### src/rtl/snn_pkg.sv
// Shared types and helpers for the SNN spike encoder/decoder pair.
//   sample_t     : signed 32-bit ECG sample
//   SAMPLE_MAX/MIN: clamp limits of sample_t
//   sat_add()    : saturating add of a 34-bit signed step to a sample
//   spike_dir_e  : decoded spike direction of one clock cycle
package snn_pkg;

  typedef logic signed [31:0] sample_t;

  localparam sample_t SAMPLE_MAX = 32'sh7FFF_FFFF;
  localparam sample_t SAMPLE_MIN = 32'sh8000_0000;

  typedef enum logic [1:0] {
    NONE = 2'd0,
    UP   = 2'd1,
    DOWN = 2'd2,
    BOTH = 2'd3
  } spike_dir_e;

  // The sum is formed at 34 bits so that neither a full 32-bit unsigned
  // step nor its negation can wrap before the clamp is applied.
  function automatic sample_t sat_add(sample_t a, logic signed [33:0] b);
    logic signed [33:0] a_ext;
    logic signed [33:0] sum;
    logic signed [33:0] max_ext;
    logic signed [33:0] min_ext;
    a_ext   = {{2{a[31]}}, a};
    max_ext = {2'b00, SAMPLE_MAX};
    min_ext = {2'b11, SAMPLE_MIN};
    sum     = a_ext + b;
    if (sum > max_ext) begin
      return SAMPLE_MAX;
    end else if (sum < min_ext) begin
      return SAMPLE_MIN;
    end
    return sum[31:0];
  endfunction

endpackage

### src/rtl/sample_tick.sv
// Sample-window tick generator, shared by the spike encoder and decoder.
//   clk_i  : system clock
//   rst_i  : asynchronous active-low reset
//   tick_o : high for one cycle, on the last cycle of every CLK_DIV window
module sample_tick #(
  parameter int unsigned CLK_DIV = 1200000
) (
  input  logic clk_i,
  input  logic rst_i,
  output logic tick_o
);

  localparam int unsigned DIV_W = $clog2(CLK_DIV);
  localparam logic [DIV_W-1:0] DIV_LAST = DIV_W'(CLK_DIV - 1);

  logic [DIV_W-1:0] div_cnt_q;
  logic [DIV_W-1:0] div_cnt_d;

  assign tick_o    = (div_cnt_q == DIV_LAST);
  assign div_cnt_d = tick_o ? '0 : div_cnt_q + 1'b1;

  // NOTE: state registers use non-blocking assignments so every flop
  // samples pre-edge values regardless of process evaluation order.
  always_ff @(posedge clk_i or negedge rst_i) begin
    if (!rst_i) begin
      div_cnt_q <= '0;
    end else begin
      div_cnt_q <= div_cnt_d;
    end
  end

endmodule

### src/rtl/spike_decoder.sv
// Reconstructs a signed ECG sample stream from an up/down spike train.
// Each spike adds/subtracts the window's latched delta (saturating); at
// every window boundary the sample and the window's spike counts are
// offered on a valid/ready output.
//   clk_i, rst_i           : clock, asynchronous active-low reset
//   up_spike_i, dn_spike_i : one-cycle spike pulses
//   delta_i                : unsigned step, latched at each window start
//   ecg_o, up_cnt_o, dn_cnt_o, valid_o / ready_i : sample output handshake
//   conflict_o             : pulse, both spikes seen in one cycle
//   overrun_o              : sticky, a window sample was dropped
module spike_decoder
  import snn_pkg::*;
#(
  parameter int unsigned CLK_DIV    = 1200000,
  parameter sample_t     INIT_VALUE = '0,
  parameter int unsigned CNT_W      = 8
) (
  input  logic             clk_i,
  input  logic             rst_i,
  input  logic             up_spike_i,
  input  logic             dn_spike_i,
  input  logic [31:0]      delta_i,
  output logic [31:0]      ecg_o,
  output logic [CNT_W-1:0] up_cnt_o,
  output logic [CNT_W-1:0] dn_cnt_o,
  output logic             valid_o,
  input  logic             ready_i,
  output logic             conflict_o,
  output logic             overrun_o
);

  localparam logic [CNT_W-1:0] CNT_MAX = '1;

  logic tick;

  sample_tick #(.CLK_DIV(CLK_DIV)) u_tick (
    .clk_i  (clk_i),
    .rst_i  (rst_i),
    .tick_o (tick)
  );

  sample_t          recon_q, recon_d;
  logic [CNT_W-1:0] up_q, up_d;
  logic [CNT_W-1:0] dn_q, dn_d;
  logic [31:0]      delta_r_q;
  logic             first_q;
  logic             conflict_d;
  logic [31:0]      delta_eff;
  logic signed [33:0] step;
  spike_dir_e       dir;

  // The first clock after reset opens a window, so it uses delta_i directly
  // while delta_r is being loaded.
  assign delta_eff = first_q ? delta_i : delta_r_q;
  assign step      = {2'b00, delta_eff};
  assign dir       = spike_dir_e'({dn_spike_i, up_spike_i});

  // NOTE: every always_comb output is defaulted first so no path leaves it
  // unassigned, which would otherwise infer a latch.
  always_comb begin
    recon_d    = recon_q;
    up_d       = up_q;
    dn_d       = dn_q;
    conflict_d = 1'b0;
    unique case (dir)
      UP: begin
        recon_d = sat_add(recon_q, step);
        if (up_q != CNT_MAX) up_d = up_q + 1'b1;
      end
      DOWN: begin
        recon_d = sat_add(recon_q, -step);
        if (dn_q != CNT_MAX) dn_d = dn_q + 1'b1;
      end
      BOTH:    conflict_d = 1'b1;
      default: ;
    endcase
  end

  always_ff @(posedge clk_i or negedge rst_i) begin
    if (!rst_i) begin
      recon_q    <= INIT_VALUE;
      up_q       <= '0;
      dn_q       <= '0;
      delta_r_q  <= '0;
      first_q    <= 1'b1;
      ecg_o      <= '0;
      up_cnt_o   <= '0;
      dn_cnt_o   <= '0;
      valid_o    <= 1'b0;
      conflict_o <= 1'b0;
      overrun_o  <= 1'b0;
    end else begin
      first_q    <= 1'b0;
      recon_q    <= recon_d;
      conflict_o <= conflict_d;
      // Tick-cycle spikes are already folded into up_d/dn_d/recon_d, so the
      // snapshot below includes them before the counters restart.
      up_q       <= tick ? '0 : up_d;
      dn_q       <= tick ? '0 : dn_d;
      if (first_q || tick) delta_r_q <= delta_i;

      if (tick) begin
        if (!valid_o || ready_i) begin
          ecg_o    <= recon_d;
          up_cnt_o <= up_d;
          dn_cnt_o <= dn_d;
          valid_o  <= 1'b1;
        end else begin
          overrun_o <= 1'b1;
        end
      end else if (valid_o && ready_i) begin
        valid_o <= 1'b0;
      end
    end
  end

endmodule

### config.mk
export PLATFORM = ihp-sg13g2
export DESIGN_NAME = spike_decoder
export DESIGN_NICKNAME = d
export VERILOG_FILES = /design/src/rtl/snn_pkg.sv /design/src/rtl/sample_tick.sv /design/src/rtl/spike_decoder.sv
export SDC_FILE = /design/constraint.sdc
export NUM_CORES = 1
export LEC_CHECK = 0
export ABC_AREA = 1
export BUFFER_PORTS_ARGS = -buffer_cell sg13g2_buf_4
export CAP_MARGIN = 10
export CORE_MARGIN = 24
export CORE_UTILIZATION = 60
export DETAILED_ROUTE_END_ITERATION = 10
export PLACE_DENSITY = 0.88
export SKIP_LAST_GASP = 1
export SYNTH_ARGS = -nofsm -noshare
export SYNTH_HDL_FRONTEND = slang
export SYNTH_SLANG_ARGS = --single-unit
### constraint.sdc
create_clock -name clk_i -period 4.6 [get_ports clk_i]
set_clock_uncertainty 0.2 [all_clocks]
set_input_delay 0.69 -clock clk_i [delete_from_list [all_inputs] [get_ports clk_i]]
set_output_delay 0.69 -clock clk_i [all_outputs]
set_load 0.05 [all_outputs]
Word level (Yosys, flattened, before mapping)

Cells that the tools add are included.

Add/sub/neg operators: 6
Magnitude comparators: 4
Equal/unequal tests: 7
Multiplexer cells: 25
Bitwise logic cells: 1
Reduce and logical (&&, ||, !) cells: 8

Operators by type and width:

| cell                                                             | count |
|---|---|
| 2-to-1 mux 32 bit                                                | 7 |
| greater-than comparator 34 x 32 -> 1 bit (second input constant) | 2 |
| less-than comparator 34 x 32 -> 1 bit (second input constant)    | 2 |
| one-hot mux 32 bit (2 select lines)                              | 1 |
| 2-to-1 mux 8 bit                                                 | 6 |
| adder 32 x 33 -> 34 bit                                          | 1 |
| adder 32 x 34 -> 34 bit                                          | 1 |
| negator 32 -> 34 bit                                             | 1 |
| adder 21 x 1 -> 21 bit (second input constant)                   | 1 |
| equality test 21 bit (second input constant)                     | 1 |
| 2-to-1 mux 21 bit                                                | 1 |
| adder 8 x 1 -> 8 bit (second input constant)                     | 2 |
| != test 8 bit (second input constant)                            | 2 |
| 2-to-1 mux 1 bit                                                 | 10 |
| AND reduction 2 bit                                              | 3 |
| equality test 2 bit (second input constant)                      | 2 |
| equality test 2 x 1 -> 1 bit (second input constant)             | 1 |
| logical OR 1 bit                                                 | 2 |
| != test 2 x 1 -> 1 bit (second input constant)                   | 1 |
| nonzero test 2 bit                                               | 1 |
| logical AND 1 bit                                                | 1 |
| zero test 1 bit                                                  | 1 |
| inverter 1 bit                                                   | 1 |

Bits in registers: 153
Input bits: 37
Output and inout bits: 51
Logic and storage cells: 63

Depth between registers and ports, before layout

Gate-level depths: netlist of run 1.

Word-level depth: 9
Depth in mapped cells: 48
Depth with buffers taken out: 47

Hierarchy

From an unflattened synthesis of run 1, not the netlist that was laid out.

Cells, all modules: 1275
Area total of the unflattened synthesis: 18211.1 µm²

Modules (own cells, without submodules):

| module        | instances | cells an instance | area each (µm²) | seq. area each (µm²) |
|---|---|---|---|---|
| spike_decoder | 1         | 1176              | 16494.7         | 6466.5 |
| sample_tick   | 1         | 99                | 1716.4          | 1028.8 |

Worst setup path after synthesis of run 1

OpenSTA, ideal clock, no wires.

Path type: in2reg
Start point: in delta_i[2]
End point: reg ecg_o[24]
Setup time: 119 ps
Arrival: 3110 ps
Required time: 4281 ps
Setup slack: 1171 ps
Stages: 46
Buffers on the path: 2
Path through: inv_2 o21ai_1 xnor2_1 inv_2 nand2_2 nand2_2 nand2_2 nand2_2 nand2_2 nand2_2 nand2_2 nand2_2 nand2_2 nand2_2 nand2_2 nand2_2 nand2_2 nand2_2 (+10 left out) nand2_2 nand2_2 nand2_2 nand2_2 nand2_2 nand2_2 nand2_2 nand2_2 nand2_2 nand3_1 nand2b_2 buf_8 buf_8 nand2_1 a22oi_1 nand2_2 nand2_2 nand2_2

Cells in the longest elaborated chain, start to end: 9
Elaborated cells on any way between the ends: 19
Classes of those cells: 3 x add/sub; 4 x order compare; 12 x mux

RTL lines:

| what                                    | RTL line             | text |
|---|---|---|
| start: declaration                      | spike_decoder.sv:22  | `input logic [31:0] delta_i,` |
| 2-to-1 mux 32 bit (*)                   | spike_decoder.sv:54  | `assign delta_eff = first_q ? delta_i : delta_r_q;` |
| negator 32 -> 34 bit                    | spike_decoder.sv:71  | `recon_d = sat_add(recon_q, -step);` |
| adder 32 x 34 -> 34 bit                 | snn_pkg.sv:30        | `sum = a_ext + b;` |
| less-than comparator 34 x 32 -> 1 bit   | snn_pkg.sv:33        | `end else if (sum < min_ext) begin` |
| 2-to-1 mux 1 bit                        | snn_pkg.sv:33        |  |
| 2-to-1 mux 1 bit                        | snn_pkg.sv:31        | `if (sum > max_ext) begin` |
| 2-to-1 mux 1 bit                        | spike_decoder.sv:65  | `unique case (dir)` |
| 2-to-1 mux 32 bit                       | snn_pkg.sv:36        | `return sum[31:0];` |
| one-hot mux 32 bit (2 select lines) (*) | spike_decoder.sv:65  |  |
| net recon_d[24]                         | spike_decoder.sv:42  | `sample_t recon_q, recon_d;` |
| end signal: assignment                  | spike_decoder.sv:104 | `ecg_o <= recon_d;` |
| end: declaration                        | spike_decoder.sv:23  | `output logic [31:0] ecg_o,` |

Mark *: on every way through the listed nets, which the timed path passes. The rest lies on a longest branch. The select of a mux whose other input is x is not followed.
A chain may end at the register's enable or synchronous reset.

Final worst setup path of run 1

Start point: reg first_q
End point: reg ecg_o[16]

Cells in the longest elaborated chain, start to end: 9
Elaborated cells on any way between the ends: 19
Classes of those cells: 3 x add/sub; 4 x order compare; 12 x mux

RTL lines:

| what                                    | RTL line            | text |
|---|---|---|
| start: declaration                      | spike_decoder.sv:46 | `logic first_q;` |
| start signal: assignment                | spike_decoder.sv:85 | `first_q <= 1'b1;` |
| start signal: assignment                | spike_decoder.sv:93 | `first_q <= 1'b0;` |
| 2-to-1 mux 32 bit (*)                   | spike_decoder.sv:54 |  |
| negator 32 -> 34 bit                    | spike_decoder.sv:71 |  |
| adder 32 x 34 -> 34 bit                 | snn_pkg.sv:30       |  |
| less-than comparator 34 x 32 -> 1 bit   | snn_pkg.sv:33       |  |
| 2-to-1 mux 1 bit                        | snn_pkg.sv:33       |  |
| 2-to-1 mux 1 bit                        | snn_pkg.sv:31       |  |
| 2-to-1 mux 1 bit                        | spike_decoder.sv:65 |  |
| 2-to-1 mux 32 bit                       | snn_pkg.sv:36       |  |
| one-hot mux 32 bit (2 select lines) (*) | spike_decoder.sv:65 |  |
| net recon_d[16]                         | spike_decoder.sv:42 |  |

Marks and branches as above.

==> impl_metrics.py, run 1 <==
metrics = {
    "run_status": {
        "outcome": "finished with violations",
        "violations": "max-fanout violations",
    },
    "synthesis": {
        "synth_seq_cells": 153,
        "yosys.area.top_type": "dfrbpq_1",
        "yosys_warnings": 1,
        "synthCells": 1242,
        "yosysUniqueCellTypes": 33,
        "synthTopCellsByArea": "dfrbpq_1, nand2_2, nand2_1, nor2_1, xnor2_1",
        "synth.cell_area_sq_um": 17800,
        "yosysTopAreaCellShare": 0.422,
        "syn_area_per_cell_sq_um": 14.3,
        "seq_area_frac_synth": 0.422,
        "syn_nets": 1279,
        "netlist_top_cells_count": "nand2_2, nand2_1, dfrbpq_1, inv_1, nor2_1",
        "ys.flop_type": "dfrbpq_1",
        "post-synth-top-count-cell": "nand2_2",
    },
    "clock_tree": {
        "clk_latency_ns": 0.37,
        "clockRootBuffer": "buf_8",
        "post_cts_resized": 0,
        "cts.sinks": 153,
        "cts_inserted_buffers": 49,
        "htreeDepth": 5,
        "postCtsSetupBuffers": 0,
        "cts_tree": "built",
        "holdBufCountCts": 0,
        "clkSlewWorstSetupHoldPaths_ns": 0.02,
        "cts.path.max_buffers": 3,
    },
    "final_layout": {
        "finish.utilization": 0.713,
        "finalNonFillerCells": 1421,
        "nets": 1453,
        "syn2layout_area_growth_pct": 14.7,
        "fillers": 1268,
        "antenna_cells": 0,
        "layout-drive-gt1-share": 0.251,
    },
    "global_route": {
        "grt_usage": 0.0940,
        "overflow": 0,
        "grt_pass1_wl_mm": 54.4,
        "antenna_found_initial": 0,
        "grt_max_degree": 17,
        "grt_pass1_vias": 8675,
    },
    "die": {
        "coreArea_sq_um": 28600,
        "die_x_um": 220,
        "ioPinCount": 88,
        "rows": 44,
        "dieArea_sq_um": 48400,
        "nWellTaps": 0,
        "initial_core_util": 0.622,
        "die_h_um": 220,
    },
    "power_and_ir_drop": {
        "power_leakage_nw": 678,
        "peakVddDrop_mv": 5.52,
        "p_per_area_nw_per_um2": 268,
    },
    "setup_path": {
        "worstSetupStartpointType": "register",
        "critPathCaptureType": "register",
        "required_ns": 4.65,
        "crit_fanout": 8,
        "critPathArrivalTime_ns": 4.01,
        "critical_path.slowest_cell": "dfrbpq_1",
        "critical_path_class": "reg -> reg",
        "critPathMaxStageDelay_ns": 0.35,
        "crit_path_frequent_cell": "nand2_2",
    },
    "detailed_routing": {
        "drt_iter0_drc": 505,
        "wire_per_inst_um": 23.8,
        "route.detailed.drc": 0,
        "routed_wl_mm": 33.9,
        "vias": 8492,
        "via_per_inst": 5.98,
        "drt_first_pass_iters": 5,
        "final_antenna_net_count": 0,
    },
    "sta": {
        "rsz0062_at_grt": "no",
        "max_slew_margin": 0.840,
        "post-route-period-util": 0.862,
        "drv_fanout": 1,
        "slew_viol_final": 0,
        "hold_viol_final": 0,
        "worst_pin_slew_ns": 0.400,
        "fmax_mhz": 252,
        "finalSetupViolCount": 0,
        "tns_ns": 0,
        "post-route-min-period_ns": 3.97,
    },
    "job": {
        "maxCapViolCount": 0,
    },
    "placed_design": {
        "dp.cells": 1365,
        "gp_congestion": 0.512,
        "dpl.hpwl_mm": 26.1,
        "numPortBuffers": 87,
    },
    "min_path": {
        "min_path_type": "reg -> reg",
    },
}
per-stage QoR:
stage                     total power [mW]  cell area, sq um  hold slack [ns]  setup WS [ns]
final                                 5.46             20400           0.0642          0.634
after global routing                  5.72             20400           0.0838          0.306
after CTS                             5.44             20400           0.0658          0.664
after detailed placement              3.93             18800           0.0584          0.407
after global placement                3.87             18800           0.0557          0.523
after floorplan                       3.65             17800           0.0460           1.17
logic make-up (layout without fill, tap and decap cells):
logic type / count (synthesis) / in the layout / share of synthesized area
other: 1 / 1 / 0.000408
xor gates and xnor gates: 66 / 66 / 0.0539
DFF: 153 / 153 / 0.422
buffers and inverters: 197 / 376 / 0.0925
and+or+nand+nor: 649 / 649 / 0.321
muxes: 31 / 31 / 0.0317
AOI/OAI and AO/OA: 145 / 145 / 0.0784
cell usage in the layout, fill, tap and decap left out, drive strengths merged:
| cell type | Yosys | final |
|---|---|---|
| xnor2 | 62 | 62 |
| nor2 | 141 | 141 |
| nand4 | 6 | 6 |
| nand2b | 17 | 17 |
| tiehi | 1 | 1 |
| buf | 40 | 212 |
| nand3b | 1 | 1 |
| and2 | 3 | 3 |
| inv | 157 | 164 |
| o21ai | 39 | 39 |
| mux2 | 31 | 31 |
| nor2b | 38 | 38 |
| nor4 | 6 | 6 |
| a21oi | 69 | 69 |
| a21o | 3 | 3 |
| nor3 | 12 | 12 |
| nand3 | 54 | 54 |
| a22oi | 34 | 34 |
| nand2 | 371 | 371 |
| xor2 | 4 | 4 |
| dfrbpq | 153 | 153 |
layout make-up:
class / count / area, sq um / share of cell area
multi-input combinational: 891 / 8620 / 0.423
inverter: 157 / 900 / 0.0441
clock inverter: 7 / 38.1 / 0.00187
timing repair buffer: 163 / 1820 / 0.0893
sequential: 153 / 7500 / 0.368
tie: 1 / 7.26 / 0.000356
clock buffer: 49 / 1500 / 0.0738
critical path, delay by kind of cell (launching register included):
family	cells	cell delay [ns]
simple gates	37	2.45
buf+inv	4	0.55
flops	1	0.35
compound gates	2	0.30
flip-flops by register name, indices dropped and copies added, names as in the netlist, 8 cells and up:
register / flops
delta_r_q: 32
dn_cnt_o: 8
dn_q: 8
ecg_o: 32
recon_q: 32
u_tick.div_cnt_q: 21
up_cnt_o: 8
up_q: 8
power by group:
| part | internal [mW] | total [mW] | switching (mW) |
|---|---|---|---|
| registers | 2.09 | 2.19 | 0.0998 |
| logic | 0.660 | 1.76 | 1.10 |
| clock network | 1.03 | 1.50 | 0.468 |
| total | 3.79 | 5.46 | 1.67 |
per-layer routing:
| layer | global-route usage | wire length, um |
|---|---|---|
| Metal2 | 0.234 | 17700 |
| Metal5 | 0 | 15 |
| Metal4 | 0.00555 | 1570 |
| Metal3 | 0.147 | 14600 |
worst paths after layout:
path                                           from                   to  slack, ns  depth (start not counted)
worst max register to register              first_q            ecg_o[16]       0.63                         43
max in group asynchronous                     rst_i         delta_r_q[3]       2.95                          5
worst min-delay path            u_tick.div_cnt_q[0]  u_tick.div_cnt_q[0]       0.06                          1
min in group asynchronous                     rst_i            ecg_o[26]       0.34                          1
worst max-delay path                        first_q            ecg_o[16]       0.63                         43
worst min register to register  u_tick.div_cnt_q[0]  u_tick.div_cnt_q[0]       0.06                          1
Note: power is estimated with default switching activity, not from simulation.
==> run 2, diff against run 1 <==
- CORE_UTILIZATION: 60 -> 56
- PLACE_DENSITY: 0.88 -> 0.83
==> run 2 against run 1 <==
- the run still ends with max-fanout violations unresolved
- worst hold slack improved by 0.0072 ns
- total power shrank 0.48%
- clock power about the same
- final area is essentially flat
- routed wire length down 1.7%
==> impl_metrics.py, run 2 (synthesis gave the netlist of run 1 again) <==
metrics = {
    "run_status": {
        "outcome": "finished with violations",
        "violations": "max-fanout violations",
    },
    "sta": {
        "finalSetupViolCount": 0,
        "tns_ns": 0,
        "hold_ws_ns": 0.0714,
        "post-route-min-period_ns": 4.01,
        "drv_fanout": 1,
        "worst_pin_slew_ns": 0.351,
        "rsz0062_at_grt": "no",
        "post-route-period-util": 0.872,
        "slew_viol_final": 0,
        "max_slew_margin": 0.860,
        "fmax_mhz": 249,
        "hold_viol_final": 0,
    },
    "placed_design": {
        "numPortBuffers": 87,
        "gp_congestion": 0.502,
        "dpl.hpwl_mm": 25.3,
    },
    "min_path": {
        "min_path_cells": 1,
        "min_path_type": "reg -> reg",
    },
    "die": {
        "die_h_um": 226,
        "nWellTaps": 0,
        "coreArea_sq_um": 31000,
        "ioPinCount": 88,
        "rows": 46,
        "die_x_um": 226,
        "initial_core_util": 0.574,
        "dieArea_sq_um": 51100,
    },
    "global_route": {
        "grt_pass1_vias": 8492,
        "overflow": 0,
        "grt_pass1_wl_mm": 53.7,
        "grt_usage": 0.0878,
        "grt_busiest_layer": "Metal2",
        "grt_use_metal2": 0.222,
        "grt_max_degree": 17,
        "grt_util_metal4": 0.00137,
        "antenna_found_initial": 0,
        "use_metal3": 0.137,
    },
    "clock_tree": {
        "htreeDepth": 5,
        "postCtsSetupBuffers": 0,
        "cts_inserted_buffers": 49,
        "clockRootBuffer": "buf_8",
        "cts.sinks": 153,
        "cts_tree": "built",
        "post_cts_resized": 0,
        "cts.path.max_buffers": 3,
        "holdBufCountCts": 0,
        "clk_latency_ns": 0.37,
        "clkSlewWorstSetupHoldPaths_ns": 0.03,
    },
    "setup_path": {
        "critPathMaxStageDelay_ns": 0.38,
        "reg2regPathDepth": 44,
        "required_ns": 4.65,
        "crit_fanout": 8,
        "critical_path.slowest_cell": "dfrbpq_1",
        "worstSetupStartpointType": "register",
        "critical_path_class": "reg -> reg",
        "critPathArrivalTime_ns": 4.06,
        "critPathCaptureType": "register",
        "crit_path_frequent_cell": "nand2_2",
    },
    "detailed_routing": {
        "vias": 8298,
        "via_per_inst": 5.85,
        "route.detailed.drc": 0,
        "wire_per_inst_um": 23.4,
        "routed_wl_mm": 33.3,
        "drt_first_pass_iters": 4,
        "drt_iter0_drc": 425,
        "final_antenna_net_count": 0,
    },
    "final_layout": {
        "layout_common_cells": "nand2_2, nand2_1, dfrbpq_1",
        "antenna_cells": 0,
        "reg_top3": "delta_r_q: 32 flops, ecg_o: 32 flops, recon_q: 32 flops",
        "fillers": 1503,
        "regArea_sq_um": 7500,
        "syn2layout_area_growth_pct": 14.6,
        "final_common_cell": "nand2_2",
        "nets": 1451,
        "multi_input_area_sq_um": 8620,
        "layout-drive-gt1-share": 0.249,
    },
    "power_and_ir_drop": {
        "peakVddDrop_mv": 6.27,
        "finalPower_mw": 5.43,
        "p_per_area_nw_per_um2": 267,
        "power_leakage_nw": 815,
    },
    "job": {
        "maxCapViolCount": 0,
    },
}
[run 2: layout make-up]
cell class / count / area share
multi-input combinational: 891 / 0.423
clock inverter: 7 / 0.00187
clock buffer: 49 / 0.0738
sequential: 153 / 0.368
timing repair buffer: 161 / 0.0885
tie: 1 / 0.000356
inverter: 157 / 0.0442
[run 2: per-layer routing]
metal,routed length [um],part of all wire
Metal2,18000,0.54
Metal4,1060,0.032
Metal5,22,0.00066
Metal3,14200,0.43
[run 2: power breakdown]
part	internal, mW	total (mW)	switching [mW]
logic	0.658	1.74	1.08
clock network	1.03	1.50	0.461
registers	2.09	2.19	0.0977
total	3.79	5.43	1.64
[run 2: path summary, 6_finish.rpt]
check,from,to,slack [ns]
max in group asynchronous,rst_i,delta_r_q[16],2.81
min in group asynchronous,rst_i,u_tick.div_cnt_q[4],0.51
max reg2reg,first_q,ecg_o[26],0.59
min reg2reg,u_tick.div_cnt_q[0],u_tick.div_cnt_q[0],0.07
min,u_tick.div_cnt_q[0],u_tick.div_cnt_q[0],0.07
max,first_q,ecg_o[26],0.59
[run 2: worst max-delay path: cells and delay by family, from the launching register on]
family,cells,cell delay (ns)
AND/OR/NAND/NOR,37,2.18
AO/OA/AOI/OAI,2,0.33
buffers and inverters,4,0.64
XOR/XNOR,1,0.19
flip-flops,1,0.38
[run 2: stage by stage]
step / std cells / instance area, sq um / setup WS (ns) / utilization
3_5_place_dp: 1363 / 18800 / 0.473 / 0.608
5_1_grt: 1419 / 20400 / 0.176 / 0.658
4_1_cts: 1419 / 20400 / 0.574 / 0.658
2_1_floorplan: 1242 / 17800 / 1.17 / -
6_report: 1419 / 20400 / 0.590 / 0.658
3_3_place_gp: 1363 / 18800 / 0.545 / 0.608
